This run uses the IHP SG13G2 PDK with a modified .lib file. The gates' delay, capacitance and power values were changed, so the results differ from those of the original IHP SG13G2. The other PDK files (.lef, .gds, wire RC) are unchanged.

[src/rtl/psk_pkg.sv]
// Shared constants and types for the coherent BPSK demodulator.
package psk_pkg;

    localparam int SAMPLE_W = 8;
    localparam logic [SAMPLE_W-1:0] SAMPLE_ZERO = 8'd128;
    localparam int PHASE_W = 8;

    typedef enum logic [0:0] {
        IDLE  = 1'b0,
        TRACK = 1'b1
    } state_t;

    // Smallest integrator that cannot overflow: 9-bit product magnitude, SYM_LEN terms, one guard bit.
    function automatic int min_acc_w(input int sym_len);
        return 9 + $clog2(sym_len) + 1;
    endfunction

endpackage

[src/rtl/psk_int_dump.sv]
// Signed integrate-and-dump: accumulates products over one symbol, clears on dump, reloads on sync restart.
module psk_int_dump
    import psk_pkg::*;
#(
    parameter int SYM_LEN = 256,
    parameter int ACC_W   = 22
) (
    input  logic                    clk,
    input  logic                    rst_n,
    input  logic signed [ACC_W-1:0] prod,
    input  logic                    restart,
    input  logic                    step,
    output logic signed [ACC_W-1:0] sum,
    output logic                    last
);

    localparam int CNT_W = $clog2(SYM_LEN);
    localparam logic [CNT_W-1:0] CNT_LAST = CNT_W'(SYM_LEN - 1);

    logic signed [ACC_W-1:0] acc_r;
    logic [CNT_W-1:0]        cnt_r;

    assign sum  = acc_r + prod;
    assign last = (cnt_r == CNT_LAST);

    // Restart outranks a coincident end-of-symbol so a resync always opens a fresh symbol.
    always_ff @(posedge clk or negedge rst_n) begin
        if (!rst_n) begin
            acc_r <= '0;
            cnt_r <= '0;
        end else if (restart) begin
            acc_r <= prod;
            cnt_r <= CNT_W'(1'b1);
        end else if (step) begin
            if (last) begin
                acc_r <= '0;
                cnt_r <= '0;
            end else begin
                acc_r <= sum;
                cnt_r <= cnt_r + CNT_W'(1'b1);
            end
        end else begin
            acc_r <= acc_r;
            cnt_r <= cnt_r;
        end
    end

endmodule

[src/rtl/psk_demod.sv]
// Coherent BPSK demodulator: local carrier phase, sign-multiply, integrate-and-dump, hard decision.
// Define DIFF_DECODE_EN for differential (DPSK) decoding of the raw decisions.
module psk_demod
    import psk_pkg::*;
#(
    parameter int SYM_LEN = 256,
    parameter int LUT_LAT = 1,
    parameter int ACC_W   = 22
) (
    input  logic                    clk,
    input  logic                    rst_n,
    input  logic                    N,
    input  logic [SAMPLE_W-1:0]     din_PSK,
    input  logic                    din_vld,
    input  logic                    sym_sync,
    output logic                    bit_out,
    output logic                    bit_vld,
    output logic signed [ACC_W-1:0] acc_out
);

    if (ACC_W < min_acc_w(SYM_LEN) || SYM_LEN < 2 || SYM_LEN > 4096 || LUT_LAT < 0 || LUT_LAT > 3)
    begin : g_param_check
        $error("psk_demod: illegal parameters (ACC_W too small or SYM_LEN/LUT_LAT out of range)");
    end

    logic [PHASE_W-1:0]      phase_r;
    logic                    sign_now_s;
    logic                    sign_al_s;
    logic signed [SAMPLE_W:0] s_s;
    logic signed [ACC_W-1:0] s_ext_s;
    logic signed [ACC_W-1:0] prod_s;
    logic signed [ACC_W-1:0] sum_s;
    logic                    last_s;
    logic                    restart_s;
    logic                    step_s;
    logic                    dump_s;
    logic                    clr_prev_s;
    logic                    raw_s;
    logic                    dec_s;
    state_t                  state_r;
    state_t                  state_nxt_s;
    logic                    bit_out_r;
    logic                    bit_vld_r;
    logic signed [ACC_W-1:0] acc_out_r;

    // Free-running carrier phase, same step rule as the modulator address.
    always_ff @(posedge clk or negedge rst_n) begin
        if (!rst_n) begin
            phase_r <= '0;
        end else begin
            phase_r <= phase_r + PHASE_W'(N) + PHASE_W'(1'b1);
        end
    end

    assign sign_now_s = ~phase_r[PHASE_W-1];

    if (LUT_LAT == 0) begin : g_no_dly
        assign sign_al_s = sign_now_s;
    end else begin : g_dly
        logic [LUT_LAT-1:0] sign_dly_r;

        // Sign delay line matching the modulator's LUT read latency.
        always_ff @(posedge clk or negedge rst_n) begin
            if (!rst_n) begin
                sign_dly_r <= '0;
            end else begin
                sign_dly_r[0] <= sign_now_s;
                for (int i = 1; i < LUT_LAT; i++) begin
                    sign_dly_r[i] <= sign_dly_r[i-1];
                end
            end
        end

        assign sign_al_s = sign_dly_r[LUT_LAT-1];
    end

    assign s_s     = $signed({1'b0, din_PSK}) - $signed({1'b0, SAMPLE_ZERO});
    assign s_ext_s = ACC_W'(s_s);
    assign prod_s  = sign_al_s ? s_ext_s : -s_ext_s;

    psk_int_dump #(
        .SYM_LEN (SYM_LEN),
        .ACC_W   (ACC_W)
    ) u_int_dump (
        .clk     (clk),
        .rst_n   (rst_n),
        .prod    (prod_s),
        .restart (restart_s),
        .step    (step_s),
        .sum     (sum_s),
        .last    (last_s)
    );

    always_ff @(posedge clk or negedge rst_n) begin
        if (!rst_n) begin
            state_r <= IDLE;
        end else begin
            state_r <= state_nxt_s;
        end
    end

    always_comb begin
        state_nxt_s = state_r;
        case (state_r)
            IDLE: begin
                if (sym_sync && din_vld) begin
                    state_nxt_s = TRACK;
                end else begin
                    state_nxt_s = IDLE;
                end
            end
            TRACK:   state_nxt_s = TRACK;
            default: state_nxt_s = IDLE;
        endcase
    end

    always_comb begin
        restart_s  = sym_sync & din_vld;
        step_s     = 1'b0;
        dump_s     = 1'b0;
        clr_prev_s = 1'b0;
        case (state_r)
            IDLE: begin
                clr_prev_s = restart_s;
            end
            TRACK: begin
                step_s = din_vld & ~restart_s;
                dump_s = din_vld & ~restart_s & last_s;
            end
            default: begin
                step_s = 1'b0;
            end
        endcase
    end

    assign raw_s = sum_s[ACC_W-1];

`ifdef DIFF_DECODE_EN
    logic prev_r;

    always_ff @(posedge clk or negedge rst_n) begin
        if (!rst_n) begin
            prev_r <= 1'b0;
        end else if (clr_prev_s) begin
            prev_r <= 1'b0;
        end else if (dump_s) begin
            prev_r <= raw_s;
        end else begin
            prev_r <= prev_r;
        end
    end

    assign dec_s = raw_s ^ prev_r;
`else
    assign dec_s = raw_s;
`endif

    // Decision register: a negative integral means the carrier was inverted; zero decides 0.
    always_ff @(posedge clk or negedge rst_n) begin
        if (!rst_n) begin
            bit_vld_r <= 1'b0;
            bit_out_r <= 1'b0;
            acc_out_r <= '0;
        end else begin
            bit_vld_r <= dump_s;
            if (dump_s) begin
                bit_out_r <= dec_s;
                acc_out_r <= sum_s;
            end else begin
                bit_out_r <= bit_out_r;
                acc_out_r <= acc_out_r;
            end
        end
    end

    assign bit_out = bit_out_r;
    assign bit_vld = bit_vld_r;
    assign acc_out = acc_out_r;

endmodule
[config.mk]
export PLATFORM = ihp-sg13g2
export DESIGN_NAME = psk_demod
export DESIGN_NICKNAME = d
export VERILOG_FILES = /design/src/rtl/psk_pkg.sv /design/src/rtl/psk_int_dump.sv /design/src/rtl/psk_demod.sv
export SDC_FILE = /design/constraint.sdc
export NUM_CORES = 1
export LEC_CHECK = 0
export ABC_AREA = 0
export BUFFER_PORTS_ARGS = -buffer_cell sg13g2_buf_2
export CAP_MARGIN = 25
export CORE_UTILIZATION = 65
export DETAILED_ROUTE_END_ITERATION = 7
export LIB_FILES = /design/modified/sg13g2_stdcell_typ_1p20V_25C.lib
export PLACE_DENSITY = 0.94
export SETUP_SLACK_MARGIN = 0.02
export SLEW_MARGIN = 20
export SYNTH_ARGS = -nofsm -noshare
export SYNTH_HDL_FRONTEND = slang
export SYNTH_SLANG_ARGS = --single-unit
[constraint.sdc]
create_clock -name clk -period 4.7 [get_ports clk]
set_input_delay 0.94 -clock clk [delete_from_list [all_inputs] [get_ports clk]]
set_output_delay 0.94 -clock clk [all_outputs]
set_load 0.005 [all_outputs]
[ihp-sg13g2_excerpts/config.mk]
# From ihp-sg13g2/config.mk (excerpt)
# The design's config.mk overrides what is set with ?=.
export DONT_USE_CELLS += \
sg13g2_lgcp_1 \
sg13g2_sighold \
sg13g2_slgcp_1 \
sg13g2_dfrbp_2
export IO_PLACER_V ?= Metal2
export IO_PLACER_H ?= Metal3
export MIN_ROUTING_LAYER    ?= Metal2
export MAX_ROUTING_LAYER    ?= Metal5
[ihp-sg13g2_excerpts/tech.lef]
# From ihp-sg13g2/lef/sg13g2_tech.lef (excerpt)
LAYER Metal2
  TYPE ROUTING ;
  DIRECTION VERTICAL ;
  PITCH 0.48 ;
  WIDTH 0.20 ;
END Metal2
LAYER Metal3
  TYPE ROUTING ;
  DIRECTION HORIZONTAL ;
  PITCH 0.42 ;
  WIDTH 0.20 ;
END Metal3
LAYER Metal4
  TYPE ROUTING ;
  DIRECTION VERTICAL ;
  PITCH 0.48 ;
  WIDTH 0.20 ;
END Metal4
LAYER Metal5
  TYPE ROUTING ;
  DIRECTION HORIZONTAL ;
  PITCH 0.42 ;
  WIDTH 0.20 ;
END Metal5
# From ihp-sg13g2/lef/sg13g2_stdcell.lef (excerpt)
SITE CoreSite
  CLASS CORE ;
  SIZE 0.48 BY 3.78 ;
END CoreSite
[ihp-sg13g2_excerpts/setRC.tcl]
# From ihp-sg13g2/setRC.tcl (excerpt)
# Resistance in kohm and capacitance in pF, per um of wire. Final timing uses extracted values instead.
set_layer_rc -layer Metal2 -resistance 2.53519E-03 -capacitance 1.69121E-04
set_layer_rc -layer Metal3 -resistance 1.54329E-03 -capacitance 1.82832E-04
set_layer_rc -layer Metal4 -resistance 6.31424E-04 -capacitance 1.66454E-04
set_layer_rc -layer Metal5 -resistance 6.84051E-04 -capacitance 8.57431E-05
set_wire_rc -signal -resistance 2.07259E-03 -capacitance 1.73072E-04
set_wire_rc -clock -resistance 2.48603E-03 -capacitance 1.44812E-04
[ihp-sg13g2_excerpts/modified/cells.lib]
/* modified .lib: these are not the original PDK's values */
/* An excerpt, not the whole library; the values are the modified ones that the flow read. It holds,
   for a selection of cell families, the type with the most total area after synthesis. Some cells
   of the worst setup path after synthesis are included. Some of that path's arcs have their delay
   table, with only the index points near the path's slews and loads. Of an arc's conditions, only
   those that set its delay on the path are kept. The other tables are samples, cut to their first
   index points. Everything else is left out. */
/* /design/modified/sg13g2_stdcell_typ_1p20V_25C.lib (modified) */
library (sg13g2_stdcell_typ_1p20V_25C) {
  delay_model : table_lookup;
  capacitive_load_unit (1,pf);
  leakage_power_unit : "1pW";
  time_unit : "1ns";
  voltage_unit : "1V";
  nom_voltage : 1.2;
  power_lut_template (POWER_7x7ds1) {
    variable_1 : input_transition_time;
    variable_2 : total_output_net_capacitance;
  }
  lu_table_template (TIMING_DELAY_7x7ds1) {
    variable_1 : input_net_transition;
    variable_2 : total_output_net_capacitance;
  }
  power_lut_template (passive_POWER_7x1ds1) {
    variable_1 : input_transition_time;
  }
  cell (sg13g2_a21o_1) {
    area : 12.7008;
    pin (X) {
      direction : "output";
      function : "((A1*A2)+B1)";
      timing () {
        related_pin : "B1";
        timing_sense : positive_unate;
        timing_type : combinational;
        when : "(A1 * !A2)";
        cell_rise (TIMING_DELAY_7x7ds1) {
          index_1 ("0.0186, 0.0966");
          index_2 ("0.001, 0.0234");
          values ( \
            "0.0814566, 0.18354", \
            "0.133901, 0.238387" \
          );
        }
      }
    }
    pin (A1) {
      direction : "input";
      capacitance : 0.00296216;
    }
    pin (A2) {
      direction : "input";
      capacitance : 0.00306;
    }
    pin (B1) {
      direction : "input";
      capacitance : 0.00286848;
    }
  }
  cell (sg13g2_a21oi_1) {
    area : 9.072;
    cell_leakage_power : 201.48;
    pin (Y) {
      direction : "output";
      function : "!((A1*A2)+B1)";
    }
    pin (A1) {
      direction : "input";
      capacitance : 0.00328517;
    }
    pin (A2) {
      direction : "input";
      capacitance : 0.00332394;
    }
    pin (B1) {
      direction : "input";
      capacitance : 0.00313734;
    }
  }
  cell (sg13g2_and2_1) {
    area : 9.072;
    cell_leakage_power : 229.809;
    pin (X) {
      direction : "output";
      function : "(A*B)";
      timing () {
        related_pin : "A";
        timing_sense : positive_unate;
        timing_type : combinational;
        cell_rise (TIMING_DELAY_7x7ds1) {
          index_1 ("0.0186, 0.0966");
          index_2 ("0.001, 0.0234");
          values ( \
            "0.0603307, 0.122925", \
            "0.0896234, 0.153103" \
          );
        }
      }
    }
    pin (A) {
      direction : "input";
      capacitance : 0.00343246;
    }
    pin (B) {
      direction : "input";
      capacitance : 0.00342376;
    }
  }
  cell (sg13g2_buf_1) {
    area : 7.2576;
    cell_leakage_power : 165.475;
    pin (X) {
      direction : "output";
      function : "A";
    }
    pin (A) {
      direction : "input";
      capacitance : 0.0026029;
    }
  }
  cell (sg13g2_buf_2) {
    area : 9.072;
    pin (X) {
      direction : "output";
      function : "A";
      timing () {
        related_pin : "A";
        timing_sense : positive_unate;
        timing_type : combinational;
        cell_fall (TIMING_DELAY_7x7ds1) {
          index_1 ("0.0186, 0.0966, 0.174, 0.3294");
          index_2 ("0.001, 0.0468");
          values ( \
            "0.0598267, 0.120117", \
            "0.0953821, 0.156946", \
            "0.118758, 0.182189", \
            "0.151737, 0.219831" \
          );
        }
      }
    }
    pin (A) {
      direction : "input";
      capacitance : 0.00301215;
    }
  }
  cell (sg13g2_dfrbpq_1) {
    area : 48.9888;
    cell_leakage_power : 709.617;
    pin (Q) {
      direction : "output";
      function : "IQ";
      timing () {
        related_pin : "CLK";
        timing_sense : non_unate;
        timing_type : rising_edge;
        cell_rise (TIMING_DELAY_7x7ds1) {
          index_1 ("0.0186, 0.0966, 0.174");
          index_2 ("0.001, 0.0234");
          values ( \
            "0.206332, 0.292454", \
            "0.255926, 0.342807", \
            "0.289809, 0.37653" \
          );
        }
      }
    }
    pin (CLK) {
      direction : "input";
      capacitance : 0.00365598;
      internal_power () {
        rise_power (passive_POWER_7x1ds1) {
          index_1 ("0.0186, 0.0966, 0.174");
          values ( \
            "0.0106049, 0.0102341, 0.0102594" \
          );
        }
      }
    }
    pin (D) {
      direction : "input";
      capacitance : 0.0018739;
    }
    pin (RESET_B) {
      direction : "input";
      capacitance : 0.00671439;
    }
    ff (IQ,IQN) {
      clear : "RESET_B'";
      clocked_on : "CLK";
      next_state : "D";
    }
  }
  cell (sg13g2_inv_1) {
    area : 5.4432;
    cell_leakage_power : 107.105;
    pin (Y) {
      direction : "output";
      function : "!(A)";
      timing () {
        related_pin : "A";
        timing_sense : negative_unate;
        timing_type : combinational;
        cell_fall (TIMING_DELAY_7x7ds1) {
          index_1 ("0.0966, 0.174, 0.3294, 0.6408");
          index_2 ("0.001, 0.0234");
          values ( \
            "0.0345253, 0.102529", \
            "0.0438539, 0.132149", \
            "0.0556522, 0.176471", \
            "0.0718327, 0.24194" \
          );
        }
      }
    }
    pin (A) {
      direction : "input";
      capacitance : 0.00355564;
    }
  }
  cell (sg13g2_mux2_1) {
    area : 18.144;
    cell_leakage_power : 266.046;
    pin (X) {
      direction : "output";
      function : "(!S*A0)+(S*A1)";
      timing () {
        related_pin : "A0";
        timing_sense : positive_unate;
        timing_type : combinational;
        cell_rise (TIMING_DELAY_7x7ds1) {
          index_1 ("0.0186, 0.0966, 0.174");
          index_2 ("0.001, 0.0234, 0.039");
          values ( \
            "0.0754296, 0.142855, 0.185236", \
            "0.109336, 0.177079, 0.219553", \
            "0.13241, 0.201005, 0.243615" \
          );
        }
      }
    }
    pin (A0) {
      direction : "input";
      capacitance : 0.00305861;
    }
    pin (A1) {
      direction : "input";
      capacitance : 0.00317307;
    }
    pin (S) {
      direction : "input";
      capacitance : 0.00555534;
    }
  }
  cell (sg13g2_nand2_1) {
    area : 7.2576;
    cell_leakage_power : 71.4961;
    pin (Y) {
      direction : "output";
      function : "!(A*B)";
      timing () {
        related_pin : "A";
        timing_sense : negative_unate;
        timing_type : combinational;
        cell_rise (TIMING_DELAY_7x7ds1) {
          index_1 ("0.0186, 0.0966");
          index_2 ("0.001, 0.0234, 0.039");
          values ( \
            "0.0256713, 0.0981521, 0.147008", \
            "0.0493873, 0.14635, 0.196949" \
          );
        }
      }
    }
    pin (A) {
      direction : "input";
      capacitance : 0.00398258;
    }
    pin (B) {
      direction : "input";
      capacitance : 0.00410981;
    }
  }
  cell (sg13g2_nor2_1) {
    area : 7.2576;
    cell_leakage_power : 117.751;
    pin (Y) {
      direction : "output";
      function : "!(A+B)";
    }
    pin (A) {
      direction : "input";
      capacitance : 0.00386166;
    }
    pin (B) {
      direction : "input";
      capacitance : 0.00370721;
    }
  }
  cell (sg13g2_nor4_2) {
    area : 21.7728;
    pin (Y) {
      direction : "output";
      function : "!(A+B+C+D)";
      timing () {
        related_pin : "A";
        timing_sense : negative_unate;
        timing_type : combinational;
        cell_rise (TIMING_DELAY_7x7ds1) {
          index_1 ("0.0186, 0.0966, 0.174");
          index_2 ("0.001, 0.0468");
          values ( \
            "0.15791, 0.548282", \
            "0.194057, 0.58521", \
            "0.217706, 0.612949" \
          );
        }
      }
    }
    pin (A) {
      direction : "input";
      capacitance : 0.00731378;
    }
    pin (B) {
      direction : "input";
      capacitance : 0.00726079;
    }
    pin (C) {
      direction : "input";
      capacitance : 0.00720352;
    }
    pin (D) {
      direction : "input";
      capacitance : 0.00702814;
    }
  }
  cell (sg13g2_o21ai_1) {
    area : 9.072;
    cell_leakage_power : 151.968;
    pin (Y) {
      direction : "output";
      function : "!((A1+A2)*B1)";
      timing () {
        related_pin : "A1";
        timing_sense : negative_unate;
        timing_type : combinational;
        cell_rise (TIMING_DELAY_7x7ds1) {
          index_1 ("0.0186, 0.0966");
          index_2 ("0.001, 0.0234, 0.039");
          values ( \
            "0.0768677, 0.257171, 0.380632", \
            "0.109651, 0.294437, 0.418223" \
          );
        }
      }
      internal_power () {
        related_pin : "B1";
        rise_power (POWER_7x7ds1) {
          index_1 ("0.0186, 0.0966, 0.174");
          index_2 ("0.001, 0.0234");
          values ( \
            "0.00253743, 0.0033069", \
            "0.00230764, 0.00295326", \
            "0.0025298, 0.00273652" \
          );
        }
      }
    }
    pin (A1) {
      direction : "input";
      capacitance : 0.00468645;
    }
    pin (A2) {
      direction : "input";
      capacitance : 0.00464343;
    }
    pin (B1) {
      direction : "input";
      capacitance : 0.00446139;
    }
  }
  cell (sg13g2_or3_1) {
    area : 12.7008;
    cell_leakage_power : 148.746;
    pin (X) {
      direction : "output";
      function : "(A+B+C)";
    }
    pin (A) {
      direction : "input";
      capacitance : 0.00378758;
    }
    pin (B) {
      direction : "input";
      capacitance : 0.00369034;
    }
    pin (C) {
      direction : "input";
      capacitance : 0.0035085;
    }
  }
  cell (sg13g2_or4_1) {
    area : 14.5152;
    pin (X) {
      direction : "output";
      function : "(A+B+C+D)";
      timing () {
        related_pin : "A";
        timing_sense : positive_unate;
        timing_type : combinational;
        cell_rise (TIMING_DELAY_7x7ds1) {
          index_1 ("0.174, 0.3294, 0.6408");
          index_2 ("0.001, 0.0234, 0.039");
          values ( \
            "0.143207, 0.215344, 0.260264", \
            "0.188307, 0.263011, 0.307993", \
            "0.253135, 0.334179, 0.378482" \
          );
        }
      }
    }
    pin (A) {
      direction : "input";
      capacitance : 0.00377826;
    }
    pin (B) {
      direction : "input";
      capacitance : 0.00364584;
    }
    pin (C) {
      direction : "input";
      capacitance : 0.00359801;
    }
    pin (D) {
      direction : "input";
      capacitance : 0.00347814;
    }
  }
  cell (sg13g2_xnor2_1) {
    area : 14.5152;
    cell_leakage_power : 231.773;
    pin (Y) {
      direction : "output";
      function : "!(A^B)";
      internal_power () {
        related_pin : "B";
        rise_power (POWER_7x7ds1) {
          index_1 ("0.0186, 0.0966");
          index_2 ("0.001, 0.0234, 0.039");
          values ( \
            "0.0121706, 0.01212, 0.0118439", \
            "0.0116547, 0.0118959, 0.0118373" \
          );
        }
      }
    }
    pin (A) {
      direction : "input";
      capacitance : 0.00618397;
    }
    pin (B) {
      direction : "input";
      capacitance : 0.00559714;
    }
  }
  cell (sg13g2_xor2_1) {
    area : 14.5152;
    pin (X) {
      direction : "output";
      function : "(A^B)";
      timing () {
        related_pin : "B";
        timing_sense : non_unate;
        timing_type : combinational;
        cell_rise (TIMING_DELAY_7x7ds1) {
          index_1 ("0.0186, 0.0966, 0.174, 0.3294");
          index_2 ("0.0234, 0.039");
          values ( \
            "0.177623, 0.265099", \
            "0.208839, 0.296747", \
            "0.235169, 0.324167", \
            "0.28171, 0.376526" \
          );
        }
      }
    }
    pin (A) {
      direction : "input";
      capacitance : 0.0063198;
    }
    pin (B) {
      direction : "input";
      capacitance : 0.00564917;
    }
  }
}
Results with the modified .lib:
# The excerpt's cells in the synthesized netlist

Cells by type:

| cell                          | count | total area (um^2) |
|---|---|---|
| dfrbpq_1                      | 63    | 3086.3 |
| o21ai_1                       | 64    | 580.6 |
| xnor2_1                       | 29    | 420.9 |
| nand2_1                       | 55    | 399.2 |
| nor2_1                        | 50    | 362.9 |
| a21oi_1                       | 25    | 226.8 |
| buf_1                         | 27    | 196.0 |
| xor2_1                        | 13    | 188.7 |
| a21o_1                        | 12    | 152.4 |
| and2_1                        | 16    | 145.2 |
| inv_1                         | 23    | 125.2 |
| mux2_1                        | 6     | 108.9 |
| nor4_2                        | 3     | 65.3 |
| or3_1                         | 5     | 63.5 |
| buf_2                         | 4     | 36.3 |
| or4_1                         | 2     | 29.0 |
| types not in the excerpt (19) | 112   | 1191.6 |
| total                         | 509   | 7378.7 |

# Slew, load and delay along the worst setup path after synthesis

No wires, ideal clock.

Path type: in2reg
Arrival at the input port: 0.9400 ns

Arcs:

| cell     | arc     | transitions  | input slew (ns) | load capacitance (pF) | cell delay (ns) |
|---|---|---|---|---|---|
| buf_8    | A -> X  | fall -> fall | 0.0000          | 0.0359                | 0.0651 |
| nor4_2   | A -> Y  | fall -> rise | 0.0278          | 0.0186                | 0.3123 |
| nor2_2   | B -> Y  | rise -> fall | 0.3063          | 0.0090                | 0.1274 |
| xor2_1   | B -> X  | fall -> rise | 0.0977          | 0.0275                | 0.2322 |
| inv_1    | A -> Y  | rise -> fall | 0.2479          | 0.0078                | 0.0808 |
| a221oi_1 | B1 -> Y | fall -> rise | 0.0598          | 0.0038                | 0.2076 |
| or4_1    | A -> X  | rise -> rise | 0.1819          | 0.0144                | 0.1886 |
| a221oi_1 | C1 -> Y | rise -> fall | 0.0743          | 0.0030                | 0.0753 |
| buf_2    | A -> X  | fall -> fall | 0.1400          | 0.0263                | 0.1431 |
| or3_1    | A -> X  | fall -> fall | 0.0543          | 0.0030                | 0.1549 |
| buf_2    | A -> X  | fall -> fall | 0.0372          | 0.0307                | 0.1075 |
| o21ai_1  | A1 -> Y | fall -> rise | 0.0578          | 0.0135                | 0.1950 |
| a21o_1   | A1 -> X | rise -> rise | 0.1957          | 0.0029                | 0.2364 |
| a21o_1   | B1 -> X | rise -> rise | 0.0585          | 0.0019                | 0.1123 |

Data arrival time: 3.1785 ns
Required time: 4.5384 ns
Path slack: 1.3599 ns

Results with the modified .lib:
==> flow_metrics.env <==
export IMPL_wl_metal2_um=6660
export IMPL_fp_row_count=27
export IMPL_wirelength_um=12800
export IMPL_dr_wl_metal4_um=577
export IMPL_outcome="finished, violations left"
export IMPL_p_leak_nw=326
export IMPL_p_int_mw=1.38
export IMPL_crit_path_top_delay_cell="a221oi_1"
export IMPL_ir_drop_mv=5.35
export IMPL_clkPwrFrac_pct=21.3
export IMPL_hold_violations=0
export IMPL_drv_fanout=1
export IMPL_core_area_sq_um=10800
export IMPL_postSynthAreaPerCell_sq_um=14.5
export IMPL_r2r_cells=12
export IMPL_hold_path_class="reg2reg"
export IMPL_htreeDepth=4
export IMPL_synth_area_sq_um=7380
export IMPL_initialDrtViolationCount=273
export IMPL_critPathMaxFanout=8
export IMPL_die_w_um=142
export IMPL_cp_arrival_ns=4.06
export IMPL_ys_seq_area_share_pct=41.8
export IMPL_max_freq_ghz=0.257
export IMPL_clock_latency_ns=0.34
export IMPL_placedCellCount=541
export IMPL_initial_core_util_pct=68.2
export IMPL_io_buffers=36
export IMPL_final_core_util_pct=73.9
export IMPL_rsz0062_at_grt="no"
export IMPL_switching_power_mw=0.623
export IMPL_max_slew_margin_rel_pct=72.2
export IMPL_yosysWarnings=1
export IMPL_synth_top_area_share_pct=41.8
export IMPL_post_route_drc_count=0
export IMPL_wl_metal3_um=5580
export IMPL_r2r_slack_ns=1.21
export IMPL_worst_hold_path_endpoint="g_dly.sign_dly_r$_DFF_PN0_"
export IMPL_synth_cell_types=35
export IMPL_rr_endpoint="u_int_dump.acc_r[13]$_DFFE_PN0P_"
export IMPL_drt_pass1_iterations=4
export IMPL_max_stage_delay_ns=0.49
export IMPL_cts_tree="done"
export IMPL_cts_root_buf="buf_4"
export IMPL_syn_to_final_growth_pct=8.48
export IMPL_fin_nets=573
export IMPL_cts_inserted_buffers=17
export IMPL_grt_use_total_pct=9.03
export IMPL_cts_buffer_depth=2
export IMPL_worstPathRequired_ns=4.87
export IMPL_finClkSkew_ns=0.00573
export IMPL_synthCells=509
export IMPL_hold_slack_ns=0.333
export IMPL_worstPathCellList="buf_2 > buf_1 > nand2_1 > a221oi_1 > a21o_1 > o21ai_1 > a21oi_1 > or4_1 > a221oi_1 > nor3_2 > a22oi_1 > nand3_1 > nand3_1"
export IMPL_gr_total_overflow=0
export IMPL_cts_sinks=63
export IMPL_io_pins=37
export IMPL_cts_setup_buffers=0
export IMPL_stdcell_count=559
export IMPL_dieArea_sq_um=20000
export IMPL_grt_pass1_vias=3541
export IMPL_hold_depth=1
export IMPL_antenna_found_initial=0
export IMPL_slew_viol_final=0
export IMPL_p_per_area_nw_per_um2=250
export IMPL_tapcell_inserted=0
export IMPL_drv_cap=0
export IMPL_syn_num_nets=522
export IMPL_route_vias_total=3653
export IMPL_worstReg2RegStart="g_dly.sign_dly_r$_DFF_PN0_"
export IMPL_crit_type="in2reg"
export IMPL_fillers=471
export IMPL_fin_crit_sh_pct=82.9
export IMPL_post_drt_wl_per_cell_um=22.9
export IMPL_n_antenna_cell=0
export IMPL_synth_seq_cells=63
export IMPL_viasPerCell=6.53
export IMPL_hold_start="phase_r[7]$_DFF_PN0_"
export IMPL_grt_pass1_wl_um=20900
export IMPL_setup_violations=0
export IMPL_sw_frac_of_total_pct=31.2
export IMPL_crit_path_start_kind="primary input"
export IMPL_routabilityCongestion=0.483
export IMPL_tightest_slew_ns=0.698
export IMPL_seq_power_share_pct=47.3
export IMPL_grt_max_degree=17
export IMPL_hold_buffers=0
export IMPL_clk_pin_slew_ns=0.04
export IMPL_ctsResizeCount=0
export IMPL_finalSetupTns_ns=0
export IMPL_combPwrFrac_pct=31.4
export IMPL_layout_drive_gt1_share_pct=11.1
export IMPL_dp_hpwl_um=9880
export IMPL_synth_flop_cell="dfrbpq_1"
export IMPL_yosys_area_top_type="dfrbpq_1"
export IMPL_violations="fanout limit"
export IMPL_finalCriticalPeriod_ns=3.89
export IMPL_fp_dieH_um=142
export IMPL_end_kind="flip-flop"
export IMPL_drtAntennaViolNets=0
export IMPL_synthTopCellsByArea="dfrbpq_1 42%, o21ai_1 7.9%, xnor2_1 5.7%, nand2_1 5.4%, nor2_1 4.9%"
[cells by family (layout without fill, tap and decap cells)]
kind of cell | Yosys count | after routing | synth area share [%]
muxes | 6 | 6 | 1.48
xor gates and xnor gates | 42 | 42 | 8.26
and+or+nand+nor | 218 | 218 | 26.1
DFF | 63 | 63 | 41.8
buffers and inverters | 61 | 111 | 6.37
AOI/OAI and AO/OA | 119 | 119 | 16.0
[cell type report]
type,instances,area (sq um),share of cell area [%]
Clock inverter,1,5.44,0.0680
Clock buffer,17,392,4.90
Multi-Input combinational cell,385,3820,47.8
Timing Repair Buffer,69,566,7.07
Inverter,24,132,1.65
Sequential cell,63,3090,38.6
[cell usage in the layout, fill, tap and decap left out, types with 3 or more instances in the layout]
cell	netlist	routed
nor3_1	11	11
mux2_1	6	6
nor4_1	7	7
and2_1	16	16
buf_2	4	36
buf_8	2	16
or3_1	5	5
xor2_1	13	13
nor2b_1	6	6
xnor2_1	29	29
nor4_2	3	3
a22oi_1	11	11
dfrbpq_1	63	63
buf_1	27	33
a21oi_1	25	25
o21ai_1	64	64
a21o_1	12	12
nand2b_1	17	17
nand3b_1	5	5
inv_1	23	24
and4_1	3	3
a221oi_1	5	5
nor2_1	50	50
or2_1	5	5
nand2_1	55	55
nand3_1	27	27
[worst max-delay path, delay by kind of cell]
family | cells | cell delay (ns)
and+or+nand+nor | 5 | 1.01
buffers and inverters | 2 | 0.24
AOI/OAI and AO/OA | 6 | 1.88
[stage by stage]
stage                     total power, mW  instance area (sq um)  setup WS (ns)
final                                2.00                   8010          0.805
after global routing                 2.10                   8010          0.581
after CTS                            2.00                   8010          0.883
after detailed placement             1.57                   7610          0.558
after global placement               1.53                   7610          0.719
after floorplan                      1.47                   7380           1.36
[metal layers]
metal	global-route usage, %	share of wire [%]	vias up
Metal1	-	-	1874
Metal2	23.2	52	1636
Metal3	13.9	44	139
Metal4	0.0697	4.5	4
Metal5	0	0.047	-
[power groups by stage]
stage	registers, mW	clock network (mW)	logic, mW
after floorplan	0.896	0	0.572
after global placement	0.943	0	0.587
after detailed placement	0.949	0	0.618
after CTS	0.944	0.432	0.621
after global routing	0.959	0.455	0.682
final	0.946	0.425	0.629
[synth_stat cells (5+ instances only)]
cell type,instances
nand3_1,27
or2_1,5
nor4_1,7
a221oi_1,5
nand2_1,55
nor2b_1,6
o21ai_1,64
buf_1,27
nand3b_1,5
nor3_1,11
mux2_1,6
nor2_1,50
xor2_1,13
a22oi_1,11
inv_1,23
a21oi_1,25
xnor2_1,29
dfrbpq_1,63
nand2b_1,17
or3_1,5
and2_1,16
a21o_1,12
[worst max-delay path by stage]
stage | slack [ns] | end | startpoint
final | 0.81 | u_int_dump.acc_r[13]$_DFFE_PN0P_ | din_PSK[0]
after global placement | 0.72 | u_int_dump.acc_r[18]$_DFFE_PN0P_ | din_PSK[0]
after detailed placement | 0.56 | acc_out[13]$_DFFE_PN0P_ | din_PSK[0]
after CTS | 0.88 | u_int_dump.acc_r[13]$_DFFE_PN0P_ | din_PSK[0]
after global routing | 0.58 | u_int_dump.acc_r[13]$_DFFE_PN0P_ | din_PSK[0]
after floorplan | 1.36 | u_int_dump.acc_r[18]$_DFFE_PN0P_ | din_PSK[2]
[sequential cells by signal, indices dropped and copies added (netlist names)]
name and flops:
u_int_dump.acc_r 22, acc_out 21, phase_r 8, u_int_dump.cnt_r 8, bit_out 1, bit_vld 1
g_dly.sign_dly_r 1, state_r 1
(Power assumes the default switching activity.)
